File: src/rtl/gpa_fhdo_pkg.sv
// Shared definitions for the GPA-FHDO SPI responder.
// Holds the DAC80504-style register addresses, the SYNC register reset value,
// the nominal frame lengths and the responder FSM state encoding.
package gpa_fhdo_pkg;

  localparam logic [3:0] ADDR_SYNC = 4'h2;
  localparam logic [3:0] ADDR_DAC0 = 4'h8;
  localparam logic [3:0] ADDR_DAC1 = 4'h9;
  localparam logic [3:0] ADDR_DAC2 = 4'hA;
  localparam logic [3:0] ADDR_DAC3 = 4'hB;

  localparam logic [15:0] SYNC_RST_VAL = 16'hFF00;

  localparam int unsigned DAC_FRAME_LEN = 24;
  localparam int unsigned ADC_FRAME_LEN = 32;

  typedef enum logic [1:0] {
    ST_IDLE   = 2'd0,
    ST_SHIFT  = 2'd1,
    ST_DECODE = 2'd2
  } state_e;

  // True for addresses that map to a real register (SYNC or DAC0..DAC3).
  function automatic logic is_reg_addr(input logic [3:0] addr);
    return (addr == ADDR_SYNC) || ((addr >= ADDR_DAC0) && (addr <= ADDR_DAC3));
  endfunction

endpackage

File: src/rtl/gpa_fhdo_spi_sync.sv
// Input synchroniser and edge detector for the GPA-FHDO SPI responder.
// Ports:
//   clk, rst_n     system clock, asynchronous active-low reset
//   spi_clk_i      raw SPI clock        spi_csn_i  raw chip select
//   spi_sdi_i      raw initiator data   sel_i      frame polarity (1: csn high = active)
//   sclk_fall_o    1-cycle pulse on a synced sclk falling edge
//   sdi_o          synced data, aligned with the synced sclk
//   fa_rise_o/fa_fall_o  frame-active edges
module gpa_fhdo_spi_sync #(
  parameter int unsigned SYNC_STAGES = 2
) (
  input  logic clk,
  input  logic rst_n,
  input  logic spi_clk_i,
  input  logic spi_csn_i,
  input  logic spi_sdi_i,
  input  logic sel_i,
  output logic sclk_fall_o,
  output logic sdi_o,
  output logic fa_rise_o,
  output logic fa_fall_o
);

  logic [SYNC_STAGES-1:0] sclk_sync_q, csn_sync_q, sdi_sync_q;
  logic                   sclk_prev_q, csn_prev_q;
  logic                   sclk_s, csn_s, fa_now, fa_prev;

  always_ff @(posedge clk or negedge rst_n) begin
    if (!rst_n) begin
      sclk_sync_q <= '0;
      csn_sync_q  <= '0;
      sdi_sync_q  <= '0;
      sclk_prev_q <= 1'b0;
      csn_prev_q  <= 1'b0;
    end else begin
      sclk_sync_q[0] <= spi_clk_i;
      csn_sync_q[0]  <= spi_csn_i;
      sdi_sync_q[0]  <= spi_sdi_i;
      for (int unsigned i = 1; i < SYNC_STAGES; i++) begin
        sclk_sync_q[i] <= sclk_sync_q[i-1];
        csn_sync_q[i]  <= csn_sync_q[i-1];
        sdi_sync_q[i]  <= sdi_sync_q[i-1];
      end
      sclk_prev_q <= sclk_s;
      csn_prev_q  <= csn_s;
    end
  end

  assign sclk_s = sclk_sync_q[SYNC_STAGES-1];
  assign csn_s  = csn_sync_q[SYNC_STAGES-1];
  assign sdi_o  = sdi_sync_q[SYNC_STAGES-1];

  assign sclk_fall_o = sclk_prev_q & ~sclk_s;

  // Both samples use the same polarity, so a change of sel_i alone never
  // looks like a frame edge.
  assign fa_now    = ~(csn_s ^ sel_i);
  assign fa_prev   = ~(csn_prev_q ^ sel_i);
  assign fa_rise_o = fa_now & ~fa_prev;
  assign fa_fall_o = ~fa_now & fa_prev;

endmodule

File: src/rtl/gpa_fhdo_spi_responder.sv
// GPA-FHDO board-side SPI responder (simulation / loopback model).
// Receives 24-bit DAC frames (csn low active) and 32-bit ADC frames (csn high
// active), decodes DAC register writes and returns a latched ADC word.
// Optional feature macro: GPA_FHDO_RESP_READBACK_EN (DAC register readback).
// Ports:
//   clk, rst_n                  system clock, asynchronous active-low reset
//   spi_clk_i/csn_i/sdi_i       SPI from initiator;  spi_sdo_o  data return
//   adc_sel_i                   frame type select (latched at frame start)
//   adc_value_i                 word returned in ADC frames
//   dac_ch0_o..dac_ch3_o        DAC channel registers
//   sync_reg_o                  SYNC register mirror
//   dac_update_o, adc_done_o, frame_err_o   1-cycle status pulses
//   adc_cmd_o                   first 16 bits of the last ADC frame
module gpa_fhdo_spi_responder
  import gpa_fhdo_pkg::*;
#(
  parameter int unsigned SYNC_STAGES    = 2,
  parameter int unsigned DATA_W         = 16,
  parameter int unsigned DAC_FRAME_BITS = DAC_FRAME_LEN,
  parameter int unsigned ADC_FRAME_BITS = ADC_FRAME_LEN
) (
  input  logic              clk,
  input  logic              rst_n,
  input  logic              spi_clk_i,
  input  logic              spi_csn_i,
  input  logic              spi_sdi_i,
  output logic              spi_sdo_o,
  input  logic              adc_sel_i,
  input  logic [DATA_W-1:0] adc_value_i,
  output logic [DATA_W-1:0] dac_ch0_o,
  output logic [DATA_W-1:0] dac_ch1_o,
  output logic [DATA_W-1:0] dac_ch2_o,
  output logic [DATA_W-1:0] dac_ch3_o,
  output logic [DATA_W-1:0] sync_reg_o,
  output logic              dac_update_o,
  output logic [DATA_W-1:0] adc_cmd_o,
  output logic              adc_done_o,
  output logic              frame_err_o
);

  localparam int unsigned CNT_W = 6;

  state_e                    state_q, state_d;
  logic [CNT_W-1:0]          bit_cnt_q, bit_cnt_d;
  logic [ADC_FRAME_BITS-1:0] sr_q, sr_d;
  logic [DATA_W-1:0]         adc_word_q, adc_word_d;
  logic                      sel_q, sel_d;
  logic [DATA_W-1:0]         dac_q [4];
  logic [DATA_W-1:0]         dac_d [4];
  logic [DATA_W-1:0]         sync_q, sync_d, adc_cmd_q, adc_cmd_d;
  logic                      upd_q, upd_d, done_q, done_d, err_q, err_d;

  logic                      sel_eff, sclk_fall, sdi_s, fa_rise, fa_fall;
  logic                      fr_rw;
  logic [3:0]                fr_addr;
  logic [DATA_W-1:0]         fr_data;
  logic                      sdo;
  logic [DATA_W-1:0]         adc_shift;

`ifdef GPA_FHDO_RESP_READBACK_EN
  logic                      rb_armed_q, rb_armed_d, rb_active_q, rb_active_d;
  logic [3:0]                rb_addr_q, rb_addr_d;
  logic [DAC_FRAME_BITS-1:0] rb_word_q, rb_word_d, rb_shift;
  logic [DATA_W-1:0]         rb_read;
`endif

  // Outside a frame the live select decides polarity; inside, the latched one.
  assign sel_eff = (state_q == ST_IDLE) ? adc_sel_i : sel_q;

  gpa_fhdo_spi_sync #(.SYNC_STAGES(SYNC_STAGES)) u_sync (
    .clk         (clk),
    .rst_n       (rst_n),
    .spi_clk_i   (spi_clk_i),
    .spi_csn_i   (spi_csn_i),
    .spi_sdi_i   (spi_sdi_i),
    .sel_i       (sel_eff),
    .sclk_fall_o (sclk_fall),
    .sdi_o       (sdi_s),
    .fa_rise_o   (fa_rise),
    .fa_fall_o   (fa_fall)
  );

  assign fr_rw   = sr_q[DAC_FRAME_BITS-1];
  assign fr_addr = sr_q[DATA_W +: 4];
  assign fr_data = sr_q[DATA_W-1:0];

`ifdef GPA_FHDO_RESP_READBACK_EN
  always_comb begin
    rb_read = '0;
    case (rb_addr_q)
      ADDR_SYNC: rb_read = sync_q;
      ADDR_DAC0: rb_read = dac_q[0];
      ADDR_DAC1: rb_read = dac_q[1];
      ADDR_DAC2: rb_read = dac_q[2];
      ADDR_DAC3: rb_read = dac_q[3];
      default:   rb_read = '0;
    endcase
  end
`endif

  always_comb begin
    state_d    = state_q;
    bit_cnt_d  = bit_cnt_q;
    sr_d       = sr_q;
    adc_word_d = adc_word_q;
    sel_d      = sel_q;
    dac_d      = dac_q;
    sync_d     = sync_q;
    adc_cmd_d  = adc_cmd_q;
    upd_d      = 1'b0;
    done_d     = 1'b0;
    err_d      = 1'b0;
`ifdef GPA_FHDO_RESP_READBACK_EN
    rb_armed_d  = rb_armed_q;
    rb_active_d = rb_active_q;
    rb_addr_d   = rb_addr_q;
    rb_word_d   = rb_word_q;
`endif
    case (state_q)
      ST_IDLE: begin
        if (fa_rise) begin
          state_d    = ST_SHIFT;
          bit_cnt_d  = '0;
          sr_d       = '0;
          adc_word_d = adc_value_i;
          sel_d      = adc_sel_i;
`ifdef GPA_FHDO_RESP_READBACK_EN
          // An armed readback is consumed by the next DAC frame, whatever its length.
          if (!adc_sel_i) begin
            rb_active_d = rb_armed_q;
            rb_armed_d  = 1'b0;
            rb_word_d   = DAC_FRAME_BITS'(rb_read);
          end
`endif
        end
      end
      ST_SHIFT: begin
        if (sclk_fall) begin
          sr_d = {sr_q[ADC_FRAME_BITS-2:0], sdi_s};
          if (bit_cnt_q != '1) bit_cnt_d = bit_cnt_q + 1'b1;
        end
        if (fa_fall) state_d = ST_DECODE;
      end
      ST_DECODE: begin
        state_d = ST_IDLE;
`ifdef GPA_FHDO_RESP_READBACK_EN
        rb_active_d = 1'b0;
`endif
        if (!sel_q && (bit_cnt_q == CNT_W'(DAC_FRAME_BITS))) begin
          if (!fr_rw) begin
            case (fr_addr)
              ADDR_SYNC: begin sync_d   = fr_data; upd_d = 1'b1; end
              ADDR_DAC0: begin dac_d[0] = fr_data; upd_d = 1'b1; end
              ADDR_DAC1: begin dac_d[1] = fr_data; upd_d = 1'b1; end
              ADDR_DAC2: begin dac_d[2] = fr_data; upd_d = 1'b1; end
              ADDR_DAC3: begin dac_d[3] = fr_data; upd_d = 1'b1; end
              default: ;
            endcase
          end
`ifdef GPA_FHDO_RESP_READBACK_EN
          else if (is_reg_addr(fr_addr)) begin
            rb_armed_d = 1'b1;
            rb_addr_d  = fr_addr;
          end
`endif
        end else if (sel_q && (bit_cnt_q == CNT_W'(ADC_FRAME_BITS))) begin
          adc_cmd_d = sr_q[ADC_FRAME_BITS-1 -: DATA_W];
          done_d    = 1'b1;
        end else begin
          err_d = 1'b1;
        end
      end
      default: state_d = ST_IDLE;
    endcase
  end

  // Return path: the ADC word starts after falling edge #(ADC-DATA_W) and
  // advances one bit per later falling edge.
  always_comb begin
    sdo       = 1'b0;
    adc_shift = adc_word_q << (bit_cnt_q - CNT_W'(ADC_FRAME_BITS - DATA_W));
`ifdef GPA_FHDO_RESP_READBACK_EN
    rb_shift  = rb_word_q << bit_cnt_q;
`endif
    if (state_q == ST_SHIFT) begin
      if (sel_q) begin
        if ((bit_cnt_q >= CNT_W'(ADC_FRAME_BITS - DATA_W)) &&
            (bit_cnt_q <  CNT_W'(ADC_FRAME_BITS)))
          sdo = adc_shift[DATA_W-1];
      end
`ifdef GPA_FHDO_RESP_READBACK_EN
      else if (rb_active_q && (bit_cnt_q < CNT_W'(DAC_FRAME_BITS))) begin
        sdo = rb_shift[DAC_FRAME_BITS-1];
      end
`endif
    end
  end

  always_ff @(posedge clk or negedge rst_n) begin
    if (!rst_n) begin
      state_q    <= ST_IDLE;
      bit_cnt_q  <= '0;
      sr_q       <= '0;
      adc_word_q <= '0;
      sel_q      <= 1'b0;
      for (int unsigned i = 0; i < 4; i++) dac_q[i] <= '0;
      sync_q     <= DATA_W'(SYNC_RST_VAL);
      adc_cmd_q  <= '0;
      upd_q      <= 1'b0;
      done_q     <= 1'b0;
      err_q      <= 1'b0;
`ifdef GPA_FHDO_RESP_READBACK_EN
      rb_armed_q  <= 1'b0;
      rb_active_q <= 1'b0;
      rb_addr_q   <= '0;
      rb_word_q   <= '0;
`endif
    end else begin
      state_q    <= state_d;
      bit_cnt_q  <= bit_cnt_d;
      sr_q       <= sr_d;
      adc_word_q <= adc_word_d;
      sel_q      <= sel_d;
      dac_q      <= dac_d;
      sync_q     <= sync_d;
      adc_cmd_q  <= adc_cmd_d;
      upd_q      <= upd_d;
      done_q     <= done_d;
      err_q      <= err_d;
`ifdef GPA_FHDO_RESP_READBACK_EN
      rb_armed_q  <= rb_armed_d;
      rb_active_q <= rb_active_d;
      rb_addr_q   <= rb_addr_d;
      rb_word_q   <= rb_word_d;
`endif
    end
  end

  assign spi_sdo_o    = sdo;
  assign dac_ch0_o    = dac_q[0];
  assign dac_ch1_o    = dac_q[1];
  assign dac_ch2_o    = dac_q[2];
  assign dac_ch3_o    = dac_q[3];
  assign sync_reg_o   = sync_q;
  assign adc_cmd_o    = adc_cmd_q;
  assign dac_update_o = upd_q;
  assign adc_done_o   = done_q;
  assign frame_err_o  = err_q;

endmodule

File: config.mk
export PLATFORM = ihp-sg13g2
export DESIGN_NAME = gpa_fhdo_spi_responder
export DESIGN_NICKNAME = d
export VERILOG_FILES = /design/src/rtl/gpa_fhdo_pkg.sv /design/src/rtl/gpa_fhdo_spi_sync.sv /design/src/rtl/gpa_fhdo_spi_responder.sv
export SDC_FILE = /design/constraint.sdc
export NUM_CORES = 1
export LEC_CHECK = 0
export ABC_CLOCK_PERIOD_IN_PS = 2800
export BUFFER_PORTS_ARGS = -buffer_cell sg13g2_buf_2
export CORE_MARGIN = 25
export CORE_UTILIZATION = 55
export DETAILED_ROUTE_END_ITERATION = 10
export PLACE_DENSITY = 0.81
export SYNTH_ARGS = -nofsm -noshare
export SYNTH_HDL_FRONTEND = slang
export SYNTH_SLANG_ARGS = --single-unit
File: constraint.sdc
create_clock -name clk -period 2.8 [get_ports clk]
set_clock_uncertainty 0.05 [all_clocks]
set_input_delay 0.14 -clock clk [delete_from_list [all_inputs] [get_ports clk]]
set_output_delay 0.14 -clock clk [all_outputs]
set_load 0.05 [all_outputs]
-- Word-level counts from Yosys, hierarchy flattened
Index checks and enable logic that the tools add are counted.
- $add $sub $neg: 2
- multipliers: 0
- div/mod/pow operators: 0
- $lt $le $gt $ge: 2
- equality and inequality tests: 14
- shift operators: 1
- multiplexer cells: 24
- bitwise operators: 10
- reduce and logical (&&, ||, !) cells: 17
- operators with widths (cell ; count):
    32-bit two-way mux ; 2
    32-bit case mux with 2 select lines ; 1
    4-bit AND reduction ; 6
    6-bit two-way mux ; 3
    4-bit equality test, second input constant ; 4
    16-bit by 6-bit << shifter with 16-bit output ; 1
    1-bit two-way mux ; 14
    6-bit case mux with 2 select lines ; 1
    2-bit inequality test, second input constant ; 4
    6-bit by 1-bit adder with 6-bit output, second input constant ; 1
    6-bit by 5-bit equality test with 1-bit output, second input constant ; 1
    6-bit equality test, second input constant ; 1
    6-bit by 5-bit >= comparator with 1-bit output, second input constant ; 1
    6-bit < comparator, second input constant ; 1
    6-bit inequality test, second input constant ; 1
    3-bit AND reduction ; 2
    6-bit by 5-bit subtractor with 6-bit output, second input constant ; 1
    1-bit inverter ; 5
    5-bit OR reduction ; 1
    4-bit by 2-bit equality test with 1-bit output, second input constant ; 1
    2-bit two-way mux ; 2
    2-bit case mux with 2 select lines ; 1
    2-bit AND reduction ; 2
    1-bit AND ; 3
    other kinds (7) ; 10
- register bits after elaboration: 164
- bits in latches: 0
- bits in writable memories: 0
- ROM bits: 0
- bits of input ports: 22
- output and inout bits: 100
- logic and storage cells: 89
- memories: 0

-- Depth between registers and ports, before layout
Gate-level depths: netlist of run 1.
- word-level depth: 7
- gate-level depth with buffers: 8
- depth with buffers taken out: 5

-- By module
A second synthesis of run 1 with hierarchy kept.
- cells, all modules: 494
- area total of the unflattened synthesis: 12337.9 um2
- modules (own cells, without submodules) (module ; times used ; cells each ; area each (um2) ; seq. area each (um2)):
    gpa_fhdo_spi_responder ; 1 ; 479 ; 11875.2 ; 7642.3
    gpa_fhdo_spi_sync ; 1 ; 15 ; 462.7 ; 391.9

-- Worst setup path after synthesis of run 1
No wires, ideal clock.
- kind: register to output
- from: reg bit_cnt_q[0]
- to: out spi_sdo_o
- data arrival time: 1.080 ns
- required time: 2.610 ns
- path slack: 1.530 ns
- cell stages (with the launch flop): 7
- buffers on the path: 1
- path through: dfrbpq_1 > buf_1 > mux2_1 > nor4_1 > nor3_1 > o21ai_1 > a21oi_1
- longest elaborated chain between the ends: 5
- elaborated cells between the ends (all ways): 8
- classes of those cells: add/sub: 1; order compare: 2; shift: 1; mux: 3; reduce/logical: 1
- RTL lines (what ; line ; text):
    from (decl) ; gpa_fhdo_spi_responder.sv:44 ; logic [CNT_W-1:0] bit_cnt_q, bit_cnt_d;
    from (signal assigned) ; gpa_fhdo_spi_responder.sv:220 ; bit_cnt_q <= bit_cnt_d;
    6-bit by 5-bit subtractor with 6-bit output (tied with other cells) ; gpa_fhdo_spi_responder.sv:181 ; adc_shift = adc_word_q << (bit_cnt_q - CNT_W'(ADC_FRAME_BITS - DATA_W));
    16-bit by 6-bit << shifter with 16-bit output or 1-bit logical AND (tied branches) ; gpa_fhdo_spi_responder.sv:181, gpa_fhdo_spi_responder.sv:187 ;
    1-bit two-way mux * ; gpa_fhdo_spi_responder.sv:187 ; if ((bit_cnt_q >= CNT_W'(ADC_FRAME_BITS - DATA_W)) &&
    1-bit two-way mux * ; gpa_fhdo_spi_responder.sv:186 ; if (sel_q) begin
    1-bit two-way mux * ; gpa_fhdo_spi_responder.sv:185 ; if (state_q == ST_SHIFT) begin
    to (decl) ; gpa_fhdo_spi_responder.sv:27 ; output logic spi_sdo_o,
Mark *: on every way between the ends. The rest lies on a longest branch, timed or not.

-- Worst setup path after layout of run 1
- from: reg bit_cnt_q[4]
- to: reg dac_q, in the netlist dac_ch1_o[2]
- longest elaborated chain between the ends: 3
- RTL lines (what ; line ; text):
    6-bit by 5-bit equality test with 1-bit output ; gpa_fhdo_spi_responder.sv:149 ; if (!sel_q && (bit_cnt_q == CNT_W'(DAC_FRAME_BITS))) begin
    1-bit logical AND ; gpa_fhdo_spi_responder.sv:149 ;
    4-bit AND reduction (no source line) ; n/a ;
    to (signal assigned) ; gpa_fhdo_spi_responder.sv:224 ; dac_q <= dac_d;
    to (decl) ; gpa_fhdo_spi_responder.sv:48 ; logic [DATA_W-1:0] dac_q [4];
Every way passes these cells.
A chain may end at the register's enable or synchronous reset.

==> results of run 1 <==
==> how the worst max path moves through the flow <==
stage / start / to / cells past startpoint
6_report: bit_cnt_q[4] / dac_ch1_o[2] / 6
5_1_grt: bit_cnt_q[4] / dac_ch1_o[2] / 6
4_1_cts: bit_cnt_q[4] / dac_ch1_o[2] / 6
3_5_place_dp: bit_cnt_q[4] / dac_ch1_o[0] / 6
3_3_place_gp: bit_cnt_q[4] / dac_ch3_o[7] / 6
2_1_floorplan: bit_cnt_q[0] / spi_sdo_o / 6
==> cells in the mapped netlist, drive strengths merged <==
master	n
nor4	3
a22oi	1
mux4	3
dfrbpq	164
o21ai	52
and2	4
mux2	106
nor3	5
nand2	81
nand4	3
nor2b	4
nand3b	1
and4	2
a21oi	10
nor2	6
inv	17
nand3	7
nand2b	6
buf	48
==> registers in the layout, summed over array words and instances, names as in the netlist, 2 cells and up <==
signal and flops:
adc_cmd_o 16, u_sync.csn_sync_q 2, dac_ch2_o 16, sync_reg_o 16, state_q 2, dac_ch3_o 16
dac_ch1_o 16, u_sync.sclk_sync_q 2, bit_cnt_q 6, u_sync.sdi_sync_q 2, sr_q 32, adc_word_q 16
dac_ch0_o 16
==> placed cells by master (no fill, tap or decap) <==
cell type	instances
a21oi_1	10
a22oi_1	1
and2_1	3
and2_2	1
and4_1	2
buf_1	56
buf_16	16
buf_2	122
buf_8	33
dfrbpq_1	164
dlygate4sd3_1	21
inv_1	21
mux2_1	106
mux4_1	3
nand2_1	81
nand2b_1	6
nand3_1	7
nand3b_1	1
nand4_1	3
nor2_1	6
nor2b_1	2
nor2b_2	2
nor3_1	3
nor3_2	2
nor4_1	3
o21ai_1	52
==> per-stage QoR <==
step	setup slack [ns]	total power (uW)	std cells
floorplan	1.53	3930	523
global placement	1.08	4040	653
detailed placement	1.01	4070	653
CTS	1.01	6520	727
global route	0.866	6700	727
finish	1.05	6500	727
==> logic make-up (layout without fill, tap and decap cells) <==
logic type             Yosys count  count (layout)  share of synthesized area, %
buffers and inverters           65             269                          4.65
AND/OR/NAND/NOR                122             122                          8.17
multiplexers                   109             109                          16.7
AO/OA/AOI/OAI                   63              63                          4.70
flip-flops                     164             164                          65.8
==> worst max-delay path, delay by kind of cell (launching register included) <==
family        cells  cell delay, ns
simple gates      4            0.94
mux               1            0.17
buf+inv           1            0.25
flops             1            0.23
==> power by group <==
group | switching (uW) | internal, uW
combinational | 281 | 251
sequential | 105 | 3430
clock | 742 | 1700
==> routing by layer <==
metal   track usage [%]  vias up
Metal5                0        -
Metal2             20.1     2088
Metal4           0.0225        0
Metal3             11.9       60
Metal1                -     2318
==> final cells by class <==
| class | count | area [um^2] |
|---|---|---|
| inverters | 17 | 92.5 |
| clock inverters | 4 | 21.8 |
| clock buffers | 49 | 1500 |
| fillers | 899 | 6750 |
| multi-input cells | 294 | 3610 |
| repair buffers | 199 | 1860 |
| flip-flops and latches | 164 | 8030 |
==> impl_metrics.env, run 1 <==
export IMPL_slowest_stage="nand4_1"
export IMPL_status="finished, violations left"
export IMPL_via_per_inst=6.14
export IMPL_hold_path_class="flip-flop to flip-flop"
export IMPL_setup_viol=0
export IMPL_critPathArrivalTime_ns=1.95
export IMPL_ys_ff_latch=164
export IMPL_numCtsBuffers=49
export IMPL_violations="fanout limit"
export IMPL_drt_iter0_drc=216
export IMPL_dieArea_um2=39600
export IMPL_port_buffer_count=121
export IMPL_routed_wirelength_mm=22.7
export IMPL_worst_setup_path_end_kind="flip-flop"
export IMPL_rows=39
export IMPL_holdPathStages=0
export IMPL_clock_latency_ns=0.37
export IMPL_slew_viol_final=0
export IMPL_die_h_um=199
export IMPL_reg2reg_depth=6
export IMPL_route_metal4_wl_um=264
export IMPL_ys_types=25
export IMPL_r2r_end="dac_ch1_o[2]"
export IMPL_peakVddDrop_mv=9.29
export IMPL_rsz0062_at_grt="no"
export IMPL_grt_start_max_net_pins=17
export IMPL_whs_endpoint="u_sync.csn_sync_q[1]"
export IMPL_finalInstanceArea_um2=15100
export IMPL_drv_fanout=1
export IMPL_post_drt_wl_per_cell_um=31.2
export IMPL_worst_path_max_fanout=7
export IMPL_worstMarginPinSlew_ns=0.565
export IMPL_cts_root_buf="buf_8"
export IMPL_cts_max_level=5
export IMPL_start_kind="flip-flop"
export IMPL_floorplan_initialDensity_pct=55.8
export IMPL_whs_ns=0.141
export IMPL_io_pins=122
export IMPL_worstHoldStart="u_sync.csn_sync_q[0]"
export IMPL_antenna_found_initial=0
export IMPL_drcViolationCount=0
export IMPL_syn_avg_cell_area_um2=23.3
export IMPL_relSlewSlack_pct=77.5
export IMPL_first_pass_iters=6
export IMPL_syn_nets=545
export IMPL_finalCriticalPeriod_ns=1.75
export IMPL_nWellTaps=0
export IMPL_critPathKind="flip-flop to flip-flop"
export IMPL_die_w_um=199
export IMPL_drtAntennaViolNets=0
export IMPL_place_area_um2=13200
export IMPL_hold_violations=0
export IMPL_clock_sinks=164
export IMPL_dr_wl_metal3_mm=9.86
export IMPL_post_cts_setup_buffer_count=0
export IMPL_maxCapViolations=0
export IMPL_syn_to_final_growth_pct=23.8
export IMPL_gp_congestion=0.559
export IMPL_clockBufferDepth=3
export IMPL_powerDensity_nw_per_um2=430
export IMPL_critPathMaxStageDelay_ns=0.44
export IMPL_required_ns=3.00
export IMPL_yosys_warnings=1
export IMPL_p_leak_uw=0.553
export IMPL_finalSetupTns_ns=0
export IMPL_synth_yosys_seq_area_share_pct=65.8
export IMPL_synth_area_top_cells="dfrbpq_1 66%, mux2_1 16%, nand2_1 4.8%, o21ai_1 3.9%, buf_1 1.7%"
export IMPL_utilization_pct=69.1
export IMPL_r2r_slack_ns=1.05
export IMPL_core_area_um2=21900
export IMPL_syn_cell_area_um2=12200
export IMPL_cts_resized=0
export IMPL_top_layer="Metal4"
export IMPL_drive_above_1_share_pct=24.2
export IMPL_r2r_start="bit_cnt_q[4]"
export IMPL_vias=4466
export IMPL_fmax_ghz=0.570
export IMPL_synth_top_area_cell="dfrbpq_1"
export IMPL_grt_pass1_wl_mm=34.7
export IMPL_cts_tree="built"
export IMPL_timing_final_crit_share_pct=62.6
export IMPL_diodes=0
export IMPL_grt_pass1_vias=4765
export IMPL_fin_nets=747
export IMPL_wl_metal2_mm=12.5
export IMPL_track_usage_pct=7.79
export IMPL_clk_pin_slew_ns=0.02
export IMPL_grt_ovfl_total=0
export IMPL_hpwlAfterDp_mm=16.8
export IMPL_netlist_instances=523
export IMPL_cts_hold_buf=21
export IMPL_crit_chain="nor2b_2 -> and4_1 -> and2_2 -> nand4_1 -> buf_1 -> mux2_1"
export IMPL_synth_top_cell_area_share_pct=65.8
(Power assumes the default switching activity.)
==> run 2: changes to the inputs <==
--- a/config.mk
+++ b/config.mk
@@ -5,7 +5,7 @@
 export SDC_FILE = /design/constraint.sdc
 export NUM_CORES = 1
 export LEC_CHECK = 0
-export ABC_CLOCK_PERIOD_IN_PS = 2800
+export ABC_CLOCK_PERIOD_IN_PS = 1700
 export BUFFER_PORTS_ARGS = -buffer_cell sg13g2_buf_2
 export CORE_MARGIN = 25
 export CORE_UTILIZATION = 55
==> constraint.sdc (replaced) <==
create_clock -name clk -period 1.7 [get_ports clk]
set_clock_uncertainty 0.05 [all_clocks]
set_input_delay 0.085 -clock clk [delete_from_list [all_inputs] [get_ports clk]]
set_output_delay 0.085 -clock clk [all_outputs]
set_load 0.05 [all_outputs]
==> run 2 against run 1 <==
The run still ends with fanout limit unresolved; global-route usage decreased by 0.16 points; flip-flop and latch count unchanged; final area is 0.86% higher; clock-buffer cell count did not move; register-to-register slack got worse by 0.88 ns; critical path type is now flip-flop to output pin; highest routed layer is now Metal5.
==> impl_metrics.env, run 2 (synthesis results as in run 1) <==
export IMPL_via_per_inst=6.11
export IMPL_die_h_um=199
export IMPL_dieArea_um2=39600
export IMPL_antenna_found_initial=0
export IMPL_core_area_um2=21900
export IMPL_p_leak_uw=0.547
export IMPL_timing_final_crit_share_pct=95.0
export IMPL_layout_commonest_cell="dfrbpq_1"
export IMPL_worstMarginPinSlew_ns=0.385
export IMPL_floorplan_initialDensity_pct=55.8
export IMPL_vias=4498
export IMPL_nWellTaps=0
export IMPL_fmax_ghz=0.619
export IMPL_finalSetupTns_ns=0
export IMPL_hpwlAfterDp_mm=17.2
export IMPL_rows=39
export IMPL_hold_path_class="primary input to asynchronous set/reset pin"
export IMPL_drv_fanout=1
export IMPL_top_register="sr_q"
export IMPL_slew_viol_final=0
export IMPL_cts_tree="built"
export IMPL_start_kind="flip-flop"
export IMPL_largest_reg_flops=32
export IMPL_gp_congestion=0.563
export IMPL_crit_chain="buf_4 -> mux2_1 -> nor4_1 -> nor3_1 -> o21ai_1 -> a21oi_1 -> buf_2"
export IMPL_slowest_stage="dfrbpq_2"
export IMPL_track_usage_pct=7.63
export IMPL_utilization_pct=69.7
export IMPL_maxCapViolations=0
export IMPL_drcViolationCount=0
export IMPL_io_pins=122
export IMPL_post_drt_wl_per_cell_um=31.1
export IMPL_grt_pass1_wl_mm=34.2
export IMPL_peakVddDrop_mv=9.19
export IMPL_powerDensity_nw_per_um2=706
export IMPL_relSlewSlack_pct=84.6
export IMPL_violations="fanout limit"
export IMPL_setup_viol=0
export IMPL_whs_ns=0.0461
export IMPL_drtAntennaViolNets=0
export IMPL_clock_latency_ns=0.36
export IMPL_clockBufferDepth=3
export IMPL_cts_root_buf="buf_8"
export IMPL_clk_pin_slew_ns=0.03
export IMPL_multi_input_area_um2=3610
export IMPL_rsz0062_at_grt="no"
export IMPL_grt_ovfl_total=0
export IMPL_finalCriticalPeriod_ns=1.61
export IMPL_first_pass_iters=5
export IMPL_required_ns=1.56
export IMPL_drt_iter0_drc=233
export IMPL_port_buffer_count=121
export IMPL_routed_wirelength_mm=22.9
export IMPL_grt_pass1_vias=4705
export IMPL_die_w_um=199
export IMPL_worst_setup_path_end_kind="output pin"
export IMPL_nFillCells=916
export IMPL_numCtsBuffers=49
export IMPL_syn_to_final_growth_pct=24.9
export IMPL_clock_sinks=164
export IMPL_critPathKind="flip-flop to output pin"
export IMPL_status="finished, violations left"
export IMPL_grt_start_max_net_pins=17
export IMPL_worst_path_max_fanout=8
export IMPL_diodes=0
export IMPL_cts_max_level=5
export IMPL_drive_above_1_share_pct=26.4
export IMPL_critPathMaxStageDelay_ns=0.23
export IMPL_critPathArrivalTime_ns=1.48
export IMPL_hold_violations=0
export IMPL_regArea_um2=8040
export IMPL_final_cell_mix="163 x dfrbpq_1, 134 x buf_2, 106 x mux2_1"
export IMPL_fin_nets=756
## run 2: changes by cell type in the layout (fill, tap and decap cells not counted), sizes merged
cell         previous run  this run
buf                   227       237
dlygate4sd3            21        20
## run 2: worst max-delay path, delay by kind of cell (launching register included)
family,cells,cell delay [ns]
buf+inv,2,0.31
simple gates,2,0.26
flops,1,0.23
mux,1,0.17
compound gates,2,0.13
## run 2: path summary, 6_finish.rpt
kind | cells past startpoint | start | endpoint | slack (ns)
setup / recovery | 7 | bit_cnt_q[0] | spi_sdo_o | 0.09
min in group clk | 2 | spi_csn_i | u_sync.csn_sync_q[0] | 0.14
hold reg to reg | 0 | u_sync.csn_sync_q[0] | u_sync.csn_sync_q[1] | 0.14
hold / removal | 2 | rst_n | dac_ch3_o[9] | 0.05
setup reg to reg | 6 | bit_cnt_q[4] | dac_ch0_o[11] | 0.17
max in group asynchronous | 4 | rst_n | dac_ch3_o[5] | 1.03
## run 2: timing repair
item,CTS,global route
cloned,0,0
resized for setup,2,2
setup endpoints to repair,1,1
hold buffers,20,0
endpoints found under the hold margin,21,0
setup buffers,0,1
## run 2: metrics by stage
stage	worst slack [ns]	cell area, um^2	std cells	total power [uW]
after floorplan	0.447	12200	523	6470
after global placement	0.235	13400	662	6680
after detailed placement	0.177	13400	662	6730
after CTS	0.00430	15200	735	10800
after global routing	0.00101	15200	736	11100
final	0.0851	15200	736	10800
## run 2: power by group
part,internal [uW],switching [uW]
clock network,2790,1230
registers,5650,185
logic,440,463
total,8880,1880
## run 2: per-layer routing
layer   wire (um)  GRT usage [%]
Metal4        278              0
Metal3      10100           12.1
Metal2      12500           19.2
Metal5          3              0
## run 2: area by class of cell
| cell class | instances | area share (%) |
|---|---|---|
| clock inverters | 4 | 0.143 |
| inverters | 17 | 0.607 |
| repair buffers | 208 | 13.0 |
| flip-flops and latches | 164 | 52.7 |
| clock buffers | 49 | 9.86 |
| multi-input cells | 294 | 23.7 |
==> run 3: changes to the inputs <==
--- a/config.mk
+++ b/config.mk
@@ -7,10 +7,12 @@
 export LEC_CHECK = 0
 export ABC_CLOCK_PERIOD_IN_PS = 1700
 export BUFFER_PORTS_ARGS = -buffer_cell sg13g2_buf_2
+export CAP_MARGIN = 25
 export CORE_MARGIN = 25
 export CORE_UTILIZATION = 55
 export DETAILED_ROUTE_END_ITERATION = 10
 export PLACE_DENSITY = 0.81
+export REMOVE_ABC_BUFFERS = 1
 export SYNTH_ARGS = -nofsm -noshare
 export SYNTH_HDL_FRONTEND = slang
 export SYNTH_SLANG_ARGS = --single-unit
==> run 3 against run 2 <==
The flow still finishes with violations (fanout limit); sequential power about the same; critical path depth is 1 lower; cell count is 0.27% higher; total power decreased by 0.13%; non-clock buffer count rose by 2; via count increased by 1.2%; setup slack better by 0.031 ns; die area unchanged; global-route usage rose by 0.22 points; clock-buffer cell count is the same; largest cell class unchanged; largest power group unchanged; highest routed layer unchanged.
==> impl_metrics.env, run 3 (synthesis results as in run 1) <==
export IMPL_grt_pass1_wl_mm=35.4
export IMPL_rows=39
export IMPL_timing_final_crit_share_pct=93.2
export IMPL_final_cell_mix="164 x dfrbpq_1, 126 x buf_2, 106 x mux2_1"
export IMPL_clk_pin_slew_ns=0.03
export IMPL_critPathMaxStageDelay_ns=0.28
export IMPL_p_leak_uw=0.550
export IMPL_layout_commonest_cell="dfrbpq_1"
export IMPL_finalInstanceArea_um2=15300
export IMPL_nWellTaps=0
export IMPL_clockBufferDepth=3
export IMPL_peakVddDrop_mv=11.1
export IMPL_holdPathStages=2
export IMPL_drt_iter0_drc=305
export IMPL_grt_start_max_net_pins=17
export IMPL_via_per_inst=6.17
export IMPL_cts_root_buf="buf_8"
export IMPL_fin_nets=758
export IMPL_setup_viol=0
export IMPL_status="finished, violations left"
export IMPL_drv_fanout=1
export IMPL_top_register="sr_q"
export IMPL_worst_setup_path_end_kind="output pin"
export IMPL_vias=4552
export IMPL_worstMarginPinSlew_ns=0.370
export IMPL_reg2reg_depth=7
export IMPL_syn_to_final_growth_pct=25.2
export IMPL_clock_latency_ns=0.37
export IMPL_die_h_um=199
export IMPL_first_pass_iters=5
export IMPL_path_buf_inv=1
export IMPL_post_drt_wl_per_cell_um=31.3
export IMPL_track_usage_pct=7.85
export IMPL_critPathArrivalTime_ns=1.45
export IMPL_diodes=0
export IMPL_slowest_stage="nor2b_1"
export IMPL_place_area_um2=13400
export IMPL_critical_path_depth=6
export IMPL_required_ns=1.56
export IMPL_routed_wirelength_mm=23.1
export IMPL_finalCriticalPeriod_ns=1.58
export IMPL_worst_path_max_fanout=7
export IMPL_antenna_found_initial=0
export IMPL_floorplan_initialDensity_pct=55.8
export IMPL_drtAntennaViolNets=0
export IMPL_post_cts_setup_buffer_count=0
export IMPL_clock_sinks=164
export IMPL_route_metal4_wl_um=364
export IMPL_drcViolationCount=0
export IMPL_cts_max_level=5
export IMPL_io_pins=122
export IMPL_critPathKind="flip-flop to output pin"
export IMPL_path_delay_family="simple AND/OR/NAND/NOR gates"
export IMPL_port_buffer_count=121
export IMPL_gp_congestion=0.555
export IMPL_violations="fanout limit"
export IMPL_drive_above_1_share_pct=25.3
export IMPL_powerDensity_nw_per_um2=704
export IMPL_hold_violations=0
export IMPL_top_layer="Metal5"
export IMPL_wl_metal2_mm=12.4
export IMPL_start_kind="flip-flop"
export IMPL_nFillCells=885
export IMPL_core_area_um2=21900
export IMPL_slew_viol_final=0
export IMPL_maxCapViolations=0
export IMPL_dr_wl_metal3_mm=10.2
export IMPL_hpwlAfterDp_mm=17.1
export IMPL_relSlewSlack_pct=85.3
export IMPL_whs_ns=0.136
export IMPL_cts_tree="built"
export IMPL_largest_reg_flops=32
export IMPL_numCtsBuffers=49
export IMPL_hold_path_class="primary input to flip-flop"
export IMPL_utilization_pct=69.9
export IMPL_grt_ovfl_total=0
export IMPL_grt_pass1_vias=4775
export IMPL_crit_chain="nor2b_1 -> nand3_1 -> nor3_1 -> o21ai_1 -> a21oi_1 -> buf_2"
export IMPL_rsz0062_at_grt="no"
export IMPL_fmax_ghz=0.631
export IMPL_die_w_um=199
export IMPL_dieArea_um2=39600
## run 3: worst paths after layout
kind / from / to / slack [ns]
worst max-delay path: state_q[0] / spi_sdo_o / 0.12
worst min-delay path: spi_sdi_i / u_sync.sdi_sync_q[0] / 0.14
worst max register to register: bit_cnt_q[4] / dac_ch3_o[4] / 0.18
worst min register to register: u_sync.sclk_sync_q[0] / u_sync.sclk_sync_q[1] / 0.14
max in group asynchronous: rst_n / sync_reg_o[4] / 0.67
min in group asynchronous: rst_n / dac_ch2_o[0] / 0.29
## run 3: final cells by class
cell class                      instances  area (um^2)  share of cell area, %
Sequential cell                       164         8030                   52.6
Inverter                               17         92.5                  0.605
Clock inverter                          4         21.8                  0.142
Clock buffer                           49         1500                   9.84
Multi-Input combinational cell        294         3610                   23.6
Timing Repair Buffer                  210         2020                   13.2
## run 3: power by group
part           switching (uW)  internal [uW]
Clock                    1240           2790
Sequential                179           5650
Combinational             466            429
Total                    1880           8870
## run 3: repair_timing
item,CTS,global route
hold endpoints to repair,22,0
setup endpoints to repair,0,1
resized for setup,0,1
hold buffers,21,0
## run 3: through the flow
stage,total power (uW),TNS [ns],worst slack (ns),cells
6_report,10800,0,0.116,738
5_1_grt,11100,0,0.0216,738
4_1_cts,10800,0,0.0150,738
3_5_place_dp,6720,0,0.178,664
3_3_place_gp,6670,0,0.247,664
2_1_floorplan,6380,-24.14,-0.484,475
## run 3: layer usage
metal / GRT usage, % / vias to the layer above
Metal1: - / 2354
Metal2: 19.7 / 2115
Metal3: 12.5 / 79
Metal4: 0 / 4
Metal5: 0 / -
